`src/rtl/alu_exec_ctrl_if.sv`:
```
// Instruction handshake and writeback bus between the sequencer and its client.
interface alu_exec_ctrl_if;
  logic       instr_valid;
  logic       instr_ready;
  logic [7:0] instr;
  logic       wb_valid;
  logic [1:0] wb_addr;
  logic [7:0] wb_data;

  modport master (
    output instr_valid, instr,
    input  instr_ready, wb_valid, wb_addr, wb_data
  );

  modport slave (
    input  instr_valid, instr,
    output instr_ready, wb_valid, wb_addr, wb_data
  );
endinterface

```
`src/rtl/alu_exec_ctrl.sv`:
```
// Three-phase (IDLE/EXEC/WB) sequencer driving an external ALU from a 4x8 register file.
// Optional macro ALU_EXEC_R0_ZERO_EN hardwires r0 to zero.
module alu_exec_ctrl (
  input  logic        clk,
  input  logic        rst_n,
  alu_exec_ctrl_if.slave bus,
  input  logic        ld_en,
  input  logic [1:0]  ld_addr,
  input  logic [7:0]  ld_data,
  input  logic [1:0]  dbg_addr,
  output logic [7:0]  dbg_data,
  output logic [7:0]  alu_a,
  output logic [7:0]  alu_b,
  output logic [1:0]  alu_sel,
  input  logic [7:0]  alu_ans,
  input  logic        alu_cout,
  output logic        carry_flag,
  output logic        zero_flag
);

  typedef enum logic [1:0] {IDLE, EXEC, WB} state_t;

  state_t     state, state_nxt;
  logic [7:0] rf [4];
  logic [1:0] rd_q;
  logic [1:0] wb_addr_q;
  logic [7:0] result;
  logic       cout_q;
  logic       accept;

  function automatic logic [7:0] rf_read(input logic [1:0] a);
`ifdef ALU_EXEC_R0_ZERO_EN
    rf_read = (a == 2'd0) ? '0 : rf[a];
`else
    rf_read = rf[a];
`endif
  endfunction

  function automatic logic wr_ok(input logic [1:0] a);
`ifdef ALU_EXEC_R0_ZERO_EN
    wr_ok = (a != 2'd0);
`else
    wr_ok = (a == a);
`endif
  endfunction

  assign bus.instr_ready = rst_n && (state == IDLE);
  assign accept          = bus.instr_valid && bus.instr_ready;
  assign bus.wb_valid    = (state == WB);
  assign bus.wb_addr     = wb_addr_q;
  assign bus.wb_data     = result;
  assign dbg_data        = rf_read(dbg_addr);

  always_ff @(posedge clk or negedge rst_n) begin
    if (!rst_n) state <= IDLE;
    else        state <= state_nxt;
  end

  always_comb begin
    state_nxt = state;
    case (state)
      IDLE:    if (accept) state_nxt = EXEC;
      EXEC:    state_nxt = WB;
      WB:      state_nxt = IDLE;
      default: state_nxt = IDLE;
    endcase
  end

  always_ff @(posedge clk or negedge rst_n) begin
    if (!rst_n) begin
      for (int unsigned i = 0; i < 4; i++) rf[i] <= '0;
      alu_a      <= '0;
      alu_b      <= '0;
      alu_sel    <= '0;
      rd_q       <= '0;
      wb_addr_q  <= '0;
      result     <= '0;
      cout_q     <= 1'b0;
      carry_flag <= 1'b0;
      zero_flag  <= 1'b0;
    end else begin
      if (accept) begin
        alu_a   <= rf_read(bus.instr[3:2]);
        alu_b   <= rf_read(bus.instr[1:0]);
        alu_sel <= bus.instr[7:6];
        rd_q    <= bus.instr[5:4];
      end
      // wb_addr is captured here rather than driven from rd_q so it holds across the next accept
      if (state == EXEC) begin
        result    <= alu_ans;
        cout_q    <= alu_cout;
        wb_addr_q <= rd_q;
      end
      if (ld_en && wr_ok(ld_addr)) rf[ld_addr] <= ld_data;
      // Later assignment wins, so writeback overrides a same-address external load
      if (state == WB) begin
        if (wr_ok(wb_addr_q)) rf[wb_addr_q] <= result;
        zero_flag <= (result == 8'h00);
        if (!alu_sel[1]) carry_flag <= cout_q;
      end
    end
  end

endmodule

```
`src/flat_wrapper.sv`:
```
// flat-port wrapper written by rule: the top's interface ports become plain ports
module alu_exec_ctrl_flat 
  (clk, rst_n, ld_en, ld_addr, ld_data, dbg_addr, dbg_data, alu_a, alu_b, alu_sel, alu_ans, alu_cout, carry_flag, zero_flag, bus_instr_valid, bus_instr, bus_instr_ready, bus_wb_valid, bus_wb_addr, bus_wb_data);
  alu_exec_ctrl_if bus_i ();
  input  logic clk;
  input  logic rst_n;
  input  logic ld_en;
  input  logic [1:0] ld_addr;
  input  logic [7:0] ld_data;
  input  logic [1:0] dbg_addr;
  output logic [7:0] dbg_data;
  output logic [7:0] alu_a;
  output logic [7:0] alu_b;
  output logic [1:0] alu_sel;
  input  logic [7:0] alu_ans;
  input  logic alu_cout;
  output logic carry_flag;
  output logic zero_flag;
  input wire logic [$bits(bus_i.instr_valid)-1:0] bus_instr_valid;
  input wire logic [$bits(bus_i.instr)-1:0] bus_instr;
  output wire logic [$bits(bus_i.instr_ready)-1:0] bus_instr_ready;
  output wire logic [$bits(bus_i.wb_valid)-1:0] bus_wb_valid;
  output wire logic [$bits(bus_i.wb_addr)-1:0] bus_wb_addr;
  output wire logic [$bits(bus_i.wb_data)-1:0] bus_wb_data;
  assign bus_i.instr_valid = bus_instr_valid;
  assign bus_i.instr = bus_instr;
  assign bus_instr_ready = bus_i.instr_ready;
  assign bus_wb_valid = bus_i.wb_valid;
  assign bus_wb_addr = bus_i.wb_addr;
  assign bus_wb_data = bus_i.wb_data;
  alu_exec_ctrl u_core (.clk(clk), .rst_n(rst_n), .bus(bus_i), .ld_en(ld_en), .ld_addr(ld_addr), .ld_data(ld_data), .dbg_addr(dbg_addr), .dbg_data(dbg_data), .alu_a(alu_a), .alu_b(alu_b), .alu_sel(alu_sel), .alu_ans(alu_ans), .alu_cout(alu_cout), .carry_flag(carry_flag), .zero_flag(zero_flag));
endmodule
```
`config.mk`:
```
export PLATFORM = asap7
export DESIGN_NAME = alu_exec_ctrl_flat
export DESIGN_NICKNAME = d
export VERILOG_FILES = /design/src/rtl/alu_exec_ctrl_if.sv /design/src/rtl/alu_exec_ctrl.sv /design/src/flat_wrapper.sv
export SDC_FILE = /design/constraint.sdc
export NUM_CORES = 1
export LEC_CHECK = 0
export BUFFER_PORTS_ARGS = -buffer_cell BUFx2_ASAP7_75t_R
export CORE_MARGIN = 1
export CORE_UTILIZATION = 53
export CORNER = TC
export CTS_CLUSTER_DIAMETER = 15
export DETAILED_ROUTE_END_ITERATION = 16
export HOLD_SLACK_MARGIN = 15.0
export PLACE_DENSITY = 0.84
export SLEW_MARGIN = 25
export SYNTH_ARGS = -nofsm -noshare
export SYNTH_HDL_FRONTEND = slang
export SYNTH_SLANG_ARGS = --single-unit
```
`constraint.sdc`:
```
# times in ps, capacitances in fF
create_clock -name clk -period 210 [get_ports clk]
set_clock_uncertainty 5 [all_clocks]
set_input_delay 21 -clock clk [delete_from_list [all_inputs] [get_ports clk]]
set_output_delay 21 -clock clk [all_outputs]
set_load 10 [all_outputs]
```
==> impl_metrics.ini, run 1 <==
[flow_run]
drv_cap = 0

[clock_network]
cts-root-buf = BUFx4
cts_max_path_buffers = 2
htree_levels = 3
numCtsBuffers = 9
clk_pin_slew_ps = 24
cts.sinks = 67
clock_latency_ps = 66
cts_tree = done

[setup_path]
endpoint_kind = output pin
setup.worst_path.class = reg -> out
start_kind = flop
cp.arrival_ps = 233
r2r_start = u_core.state[1]
startpoint = u_core.rf[13]
path_max_fanout = 2
required_ps = 184

[timing]
period_needed_ps = 259
setup_ws_ps = -49.5
rsz0062_at_grt = true
clock.fmax_mhz = 3850
fin_crit_sh_pct = 124
tightest_slew_ps = 210
slew_violations = 0
setup_violations = 75
finalHoldViolations = 0
holdWs_ps = 16.7
max_slew_margin_pct = 34.4

[yosys]
synthAdderAreaFrac_pct = 0
yosysMostFrequentCell = INVx1
yosys.area_share.simple_pct = 22.0
synthXorXnorAreaFrac_pct = 0
synth_top_area_cell = DFFASRHQNx1
synth_cell_type_count = 25
synth_comb_area_leader = compound AO/OA/AOI/OAI gates
synthTopCellsByCount = 72 x INVx1, 67 x DFFASRHQNx1, 56 x OA31x2, 45 x BUFx2, 42 x NAND2x1
netlist_instances = 501
yosys_most_used_dff = DFFASRHQNx1
synth_seq_cells = 67
netlist_top_cells_area = DFFASRHQNx1 36%, OA31x2 17%, OA211x2 6.6%
ys_warn_count = 1
yosysSeqAreaShare_pct = 36.1
synth_top_area_share_pct = 36.1
avgSynthCellArea_um2 = 0.141
syn_area_um2 = 70.4
synthArstFlopShare_pct = 100
synth_compound_area_share_pct = 31.7

[floorplanning]
dieArea_um2 = 183
core_um2 = 130
fp.dieH_um = 13.5
ios = 73
rows = 42
start_util_pct = 54.2
die_w_um = 13.5

[outcome]
violations = setup timing
status = complete, but fails checks

[global_route]
use_m3_pct = 28.3
overflow = 0
grt_usage_pct = 13.2
grt_pass1_wl_mm = 2.99
grt.busiest_layer = M2
grt_use_m4_pct = 4.88
grt_max_degree = 68
grt_pass1_vias = 5690
use_m2_pct = 28.3

[final_layout]
antenna_cells = 0
areaGrowthSynthToFinish_pct = 37.2
fill_cells = 514
regArea_um2 = 25.4
nets = 788
multiInputGateArea_um2 = 38.2
layout-drive-gt1-share_pct = 52.0

[pwr]
power_density_nw_per_um2 = 20600
p_leak_nw = 74.7
peakVddDrop_v = 0.00771
p_total_mw = 1.99

[route]
vias = 6526
wl_m4_um = 366
drc = 0
drt_iter0_drc = 145
wl_mm = 2.12
post_drt_wl_per_cell_um = 2.51
ant_nets = 0
firstDrtPassIters = 4
vias_per_cell = 7.73
wl_m2_um = 572
route.m3.wl_mm = 1.08

[place]
place_congestion = 0.602
portBuffers = 72
dp_hpwl_mm = 1.26

[min_path]
hold_path.class = in -> async
==> registers in the layout, summed over array words and instances, names as in the netlist <==
register            count
u_core.alu_a            8
u_core.alu_sel          2
u_core.alu_b            8
u_core.carry_flag       1
u_core.state            2
u_core.cout_q           1
u_core.rd_q             2
u_core.bus.wb_addr      2
u_core.bus.wb_data      8
u_core.zero_flag        1
u_core.rf              32
==> metal layers <==
metal | share of wire [%] | vias to the layer above
M3 | 51 | 808
M6 | 0.095 | 0
M5 | 4.5 | 2
M4 | 17 | 116
M1 | - | 2263
M7 | 0 | -
M2 | 27 | 3337
==> cell families after synthesis <==
group,count (synthesis)
AOI/OAI and AO/OA,154
and+or+nand+nor,157
other,1
buffers and inverters,122
DFF,67
==> final timing paths <==
path | to | slack [ps] | depth (start not counted)
worst max register to register | u_core.alu_b[1] | -34 | 6
worst max-delay path | dbg_data[5] | -49 | 4
worst min register to register | u_core.alu_sel[0] | 65 | 2
worst min-delay path | u_core.alu_a[6] | 17 | 3
max in group asynchronous | u_core.rf[28] | 133 | 3
min in group clk | u_core.alu_sel[0] | 18 | 4
==> per-stage QoR <==
stage	worst slack, ps	instance area, um^2	util, %	instances	setup TNS (ps)
after floorplan	-43.5	73.7	-	567	-1057
after global placement	-5.85	83.8	64.6	735	-91.7
after detailed placement	-7.58	83.8	64.6	735	-259
after CTS	-45.6	94.0	72.4	829	-1372
after global routing	-56.1	96.6	74.4	844	-2034
final	-49.5	96.6	74.4	844	-1699
==> cells in the final DEF, fill, tap and decap left out, types with 12 or more instances in the layout <==
cell type / count
OR2x2: 16
TIEHIx1: 67
NAND2x1: 41
OA31x2: 56
BUFx2: 100
BUFx6f: 48
OA21x2: 18
INVx1: 59
BUFx3: 67
AO21x1: 38
OR5x1: 32
DFFASRHQNx1: 67
AND4x1: 36
OA211x2: 40
AND3x1: 12
==> critical path: stages (launching register included) <==
cell and delay, ps:
DFFASRHQNx1 67, NAND2x1 11, OA211x2 35, AO21x1 28
BUFx6f 25
==> final cells by class <==
cell class	count	area share [%]
Inverter	73	3.61
Timing Repair inverter	3	0.317
Multi-Input combinational cell	311	39.5
Tap cell	84	2.54
Clock buffer	13	1.49
Tie cell	67	3.03
Clock inverter	3	0.257
Sequential cell	67	26.3
Timing Repair Buffer	223	23.0
==> power breakdown <==
group	switching (mW)	internal, mW	total (mW)
registers	0.0643	0.485	0.549
clock network	0.149	0.128	0.277
logic	0.621	0.543	1.16
==> repair_timing <==
action,in CTS,in global routing
hold buffers,53,4
gates resized for setup,83,45
endpoints found under the hold margin,110,5
pin swaps,41,37
gates cloned,4,3
endpoints found under the setup margin,74,94
setup buffers,21,8
Power figures use the tool's default switching activity.
==> run 2, diff against run 1 <==
==> constraint.sdc (replaced) <==
# times in ps, capacitances in fF
create_clock -name clk -period 210 [get_ports clk]
set_clock_uncertainty 5 [all_clocks]
set_input_delay 31.5 -clock clk [delete_from_list [all_inputs] [get_ports clk]]
set_output_delay 31.5 -clock clk [all_outputs]
set_load 10 [all_outputs]
==> run 2 against run 1 <==
The flow still finishes with violations (setup timing); worst setup slack got worse by 18 ps; routed wire length fell by 0.19%; worst hold slack improved by 6.9 ps; register-to-register slack got worse by 2 ps; critical path type unchanged; sequential share of layout area fell by 0.31 points; clock power rose by 6%; critical path depth did not move; highest routed layer unchanged; critical endpoint unchanged.
==> impl_metrics.ini, run 2 (same netlist as run 1, synthesis figures left out) <==
[timing]
holdWs_ps = 23.7
tightest_slew_ps = 211
setup_violations = 85
slew_violations = 0
fin_crit_sh_pct = 132
max_slew_margin_pct = 34.1
clock.fmax_mhz = 3600
finalSetupTns_ps = -2112
period_needed_ps = 278
rsz0062_at_grt = true
setup_ws_ps = -67.5
finalHoldViolations = 0

[pwr]
p_int_mw = 1.20
p_leak_nw = 78.4
power_density_nw_per_um2 = 21000
peakVddDrop_v = 0.00879
clkPwrFrac_pct = 14.3
p_switching_mw = 0.851
combPwrFrac_pct = 58.8
sw_frac_of_total_pct = 41.4
pwr-share-seq_pct = 26.9

[clock_network]
clk_pin_slew_ps = 29
cts_max_path_buffers = 2
numCtsBuffers = 9
cts-root-buf = BUFx4
cts.sinks = 67
htree_levels = 3
cts_tree = done
clock_latency_ps = 65

[setup_path]
r2r_slack_ps = -35
path_delay_family = flip-flops
startpoint = u_core.rf[13]
path_max_fanout = 2
cp.arrival_ps = 241
required_ps = 174
cp_slowest_cell = DFFASRHQNx1
setup.worst_path.class = reg -> out
reg2reg_depth = 7
crit_cells = 4
r2r-end = u_core.alu_a[4]
endpoint_kind = output pin
critPathMaxStageDelay_ps = 74
r2r_start = u_core.state[1]
cp_num_buf_inv = 1
start_kind = flop
cp-endpoint = dbg_data[5]
path_cells = NAND2x1, OA211x2, AO21x1, BUFx6f

[floorplanning]
ios = 73
core_um2 = 130
dieArea_um2 = 183
fp.dieH_um = 13.5
start_util_pct = 54.2
rows = 42
die_w_um = 13.5

[route]
vias = 6380
wl_mm = 2.11
firstDrtPassIters = 4
drt_iter0_drc = 288
drc = 0
post_drt_wl_per_cell_um = 2.54
vias_per_cell = 7.67
ant_nets = 0

[global_route]
grt_pass1_vias = 5729
overflow = 0
grt_pass1_wl_mm = 3.01
grt_usage_pct = 13.1
grt_max_degree = 68

[final_layout]
antenna_cells = 0
mostFrequentLayoutCells = 70 x BUFx2, 67 x DFFASRHQNx1, 67 x TIEHIx1
largest_reg_flops = 32
top_register = u_core.rf
areaGrowthSynthToFinish_pct = 38.9
layout_commonest_cell = BUFx2
nets = 776
layout-drive-gt1-share_pct = 52.5

[place]
dp_hpwl_mm = 1.25
dp_worst_setup_slack_ps = -17.7
place_congestion = 0.587
portBuffers = 72

[flow_run]
drv_cap = 0

[outcome]
status = complete, but fails checks
violations = setup timing

[min_path]
hold_path.class = in -> reg
## run 2: cell count changes in the layout (fill, tap and decap cells not counted), sizes merged
| cell | before | now |
|---|---|---|
| BUF | 236 | 223 |
| INV | 79 | 80 |
## run 2: worst min-delay path by stage
stage | slack, ps | end | cells after the start | from
4_1_cts | 24 | u_core.rf[8] | 4 | ld_data[0]
3_5_place_dp | 52 | u_core.rd_q[1] | 2 | bus_instr[5]
6_report | 24 | u_core.bus.wb_data[0] | 5 | alu_ans[0]
3_3_place_gp | 52 | u_core.rd_q[0] | 2 | bus_instr[4]
5_1_grt | 22 | u_core.rf[12] | 4 | ld_data[4]
2_1_floorplan | 5 | u_core.alu_a[0] | 0 | rst_n
## run 2: power by group through the flow
| stage | sequential, mW | combinational (mW) | clock, mW |
|---|---|---|---|
| 2_1_floorplan | 0.564 | 0.735 | 0 |
| 4_1_cts | 0.546 | 1.13 | 0.287 |
| 3_5_place_dp | 0.555 | 0.985 | 0 |
| 3_3_place_gp | 0.552 | 0.970 | 0 |
| 6_report | 0.553 | 1.21 | 0.294 |
| 5_1_grt | 0.557 | 1.24 | 0.304 |
## run 2: final cells by class
type,count,area (um^2)
clock buffers,12,1.47
repair inverters,3,0.335
clock inverters,4,0.379
tie cells,67,2.93
fillers,505,32.0
repair buffers,211,23.0
well taps,84,2.45
multi-input cells,311,38.1
inverters,73,3.66
flip-flops and latches,67,25.4
## run 2: what timing repair did
action                                 CTS  global route
endpoints found under the hold margin   40             0
setup buffers                           22            12
setup endpoints to repair              103           104
resized for setup                      143            61
gates cloned                             8             5
pin swaps                               41            52
hold buffers                            38             0
## run 2: per-layer routing
metal  track usage (%)  routed length (um)  part of all wire [%]  vias to the layer above
M1                   -                   -                     -                     2239
M7                   0                   0                     0                        -
M2                27.7                 616                    29                     3338
M4                5.23                 340                    16                      100
M3                27.9                1060                    50                      701
M5                3.21                  89                   4.2                        2
M6                   0                   4                  0.19                        0
## run 2: stage by stage
| stage | power, mW | instances | utilization, % | instance area [um^2] |
|---|---|---|---|---|
| after floorplan | 1.30 | 567 | - | 73.7 |
| after global placement | 1.52 | 732 | 64.3 | 83.5 |
| after detailed placement | 1.54 | 732 | 64.3 | 83.5 |
| after CTS | 1.96 | 816 | 72.8 | 94.5 |
| after global routing | 2.10 | 832 | 75.3 | 97.8 |
| final | 2.06 | 832 | 75.3 | 97.8 |
## run 2: worst register-to-register path, delay by kind of cell (launching register included)
family	cells	stage delay, ps
AO/OA/AOI/OAI	1	27
AND/OR/NAND/NOR	3	69
buffers and inverters	3	60
flip-flops	1	65
==> run 3, diff against run 2 <==
--- a/config.mk
+++ b/config.mk
@@ -6,13 +6,15 @@
 export NUM_CORES = 1
 export LEC_CHECK = 0
 export BUFFER_PORTS_ARGS = -buffer_cell BUFx2_ASAP7_75t_R
+export CAP_MARGIN = 20
 export CORE_MARGIN = 1
 export CORE_UTILIZATION = 53
 export CORNER = TC
 export CTS_CLUSTER_DIAMETER = 15
 export DETAILED_ROUTE_END_ITERATION = 16
 export HOLD_SLACK_MARGIN = 15.0
-export PLACE_DENSITY = 0.84
+export PLACE_DENSITY = 0.89
+export SKIP_LAST_GASP = 1
 export SLEW_MARGIN = 25
 export SYNTH_ARGS = -nofsm -noshare
 export SYNTH_HDL_FRONTEND = slang
==> run 3 against run 2 <==
The flow still finishes with violations (setup timing); design area is 1.1% lower; die area unchanged; final cell count up 0.12%; first-iteration DRC count decreased by 18%; core utilization fell by 0.82 points; global-route usage is 0.21 points lower; largest cell class unchanged; flip-flop and latch count unchanged; sequential share of layout area grew 0.29 points; highest routed layer is now M5; power shrank 1.4%; routed wire length grew 0.28%; worst hold slack worse by 5.2 ps; register-to-register slack worse by 4 ps.
==> impl_metrics.ini, run 3 (same netlist as run 1, synthesis figures left out) <==
[timing]
clock.fmax_mhz = 3670
period_needed_ps = 272
tightest_slew_ps = 227
setup_violations = 86
slew_violations = 0
rsz0062_at_grt = true
finalHoldViolations = 0
setup_ws_ps = -62.4
max_slew_margin_pct = 29.0
finalSetupTns_ps = -2427
fin_crit_sh_pct = 130

[route]
firstDrtPassIters = 6
vias_per_cell = 7.76
drt_iter0_drc = 235
drc = 0
ant_nets = 0
wl_mm = 2.12
vias = 6465
post_drt_wl_per_cell_um = 2.54

[clock_network]
numCtsBuffers = 9
clk_pin_slew_ps = 25
cts.sinks = 67
clock_latency_ps = 65
htree_levels = 3
cts_max_path_buffers = 2
cts-root-buf = BUFx4
cts_tree = done

[setup_path]
path_delay_family = flip-flops
cp-endpoint = dbg_data[4]
r2r_start = u_core.state[1]
setup.worst_path.class = reg -> out
path_cells = NAND2x1, OA211x2, AO21x1, BUFx6f
startpoint = u_core.rf[12]
cp.arrival_ps = 236
cp_num_buf_inv = 1
reg2reg_depth = 6
path_max_fanout = 2
required_ps = 174
endpoint_kind = output pin
cp_slowest_cell = DFFASRHQNx1
crit_cells = 4
start_kind = flop
critPathMaxStageDelay_ps = 69
r2r-end = u_core.rf[16]
r2r_slack_ps = -40

[global_route]
grt_usage_pct = 12.9
grt_pass1_vias = 5611
grt_pass1_wl_mm = 2.97
use_m2_pct = 29.2
grt.busiest_layer = M2
grt_max_degree = 68
use_m3_pct = 26.1
overflow = 0
grt_use_m4_pct = 4.48

[final_layout]
final_cells = 833
nets = 777
layout_commonest_cell = BUFx3
top_register = u_core.rf
mostFrequentLayoutCells = 77 x BUFx3, 71 x BUFx2, 67 x DFFASRHQNx1, 67 x TIEHIx1, 56 x OA31x2
antenna_cells = 0
areaGrowthSynthToFinish_pct = 37.4
layout-drive-gt1-share_pct = 52.1
fill_cells = 481
largest_reg_flops = 32

[min_path]
hold_path.class = in -> reg

[floorplanning]
die_w_um = 13.5
fp.dieH_um = 13.5
core_um2 = 130
start_util_pct = 54.2
ios = 73
rows = 42
dieArea_um2 = 183

[outcome]
status = complete, but fails checks
violations = setup timing

[place]
dp_worst_setup_slack_ps = -15.9
dp_hpwl_mm = 1.27
place_inst = 736
portBuffers = 72
place_congestion = 0.592

[pwr]
peakVddDrop_v = 0.00752
p_leak_nw = 76.0
power_density_nw_per_um2 = 20900

[flow_run]
drv_cap = 0
-- run 3: changes by cell type in the layout (fill, tap and decap cells not counted), moves of 3 or more --
cell    before  now
INVx1       48   53
BUFx6f      62   53
INVx3        0    3
INVx2       22   17
BUFx3       64   77
-- run 3: final cells by class --
| class | instances | area, um^2 | area share [%] |
|---|---|---|---|
| Clock buffer | 13 | 1.47 | 1.52 |
| Clock inverter | 3 | 0.233 | 0.241 |
| Inverter | 73 | 3.60 | 3.72 |
| Multi-Input combinational cell | 311 | 38.2 | 39.5 |
| Sequential cell | 67 | 25.4 | 26.3 |
| Tap cell | 84 | 2.45 | 2.53 |
| Tie cell | 67 | 2.93 | 3.03 |
| Timing Repair Buffer | 212 | 22.2 | 22.9 |
| Timing Repair inverter | 3 | 0.277 | 0.286 |
-- run 3: report_power, final --
group / total [mW] / switching [mW] / internal [mW]
sequential: 0.550 / 0.0655 / 0.485
clock: 0.277 / 0.145 / 0.132
combinational: 1.20 / 0.630 / 0.568
-- run 3: worst reg2reg max path: stages (launching register included) --
cell         delay (ps)
DFFASRHQNx1          65
BUFx3                29
BUFx3                21
BUFx6f               23
BUFx4f               28
OR5x1                42
OA31x2               31
-- run 3: metrics by stage --
| step | util (%) | hold slack [ps] | power (mW) | instance area [um^2] |
|---|---|---|---|---|
| 2_1_floorplan | - | 5.34 | 1.30 | 73.7 |
| 3_3_place_gp | 64.4 | 53.7 | 1.52 | 83.7 |
| 3_5_place_dp | 64.4 | 53.6 | 1.54 | 83.7 |
| 4_1_cts | 71.4 | 15.6 | 1.92 | 92.7 |
| 5_1_grt | 74.5 | 17.5 | 2.06 | 96.7 |
| 6_report | 74.5 | 18.5 | 2.03 | 96.7 |
-- run 3: how the worst min path moves through the flow --
stage                      start         endpoint  slack, ps  cells after the start
floorplan                  rst_n  u_core.alu_a[0]          5                      0
global placement    bus_instr[5]   u_core.rd_q[1]         54                      2
detailed placement  bus_instr[5]   u_core.rd_q[1]         54                      2
CTS                 bus_instr[4]   u_core.rd_q[0]         16                      4
global route        bus_instr[5]   u_core.rd_q[1]         18                      4
finish              bus_instr[5]   u_core.rd_q[1]         18                      4
-- run 3: what timing repair did --
action	in CTS	in global routing
cloned	7	4
hold buffers	35	2
setup endpoints to repair	103	102
resized for setup	120	56
endpoints found under the hold margin	38	10
pin swaps	48	45
setup buffers	19	15
-- run 3: metal layers --
layer	wire [um]	share of wire, %
M2	603	28
M3	1060	50
M4	366	17
M5	84	4.0
M6	0	0
M7	0	0
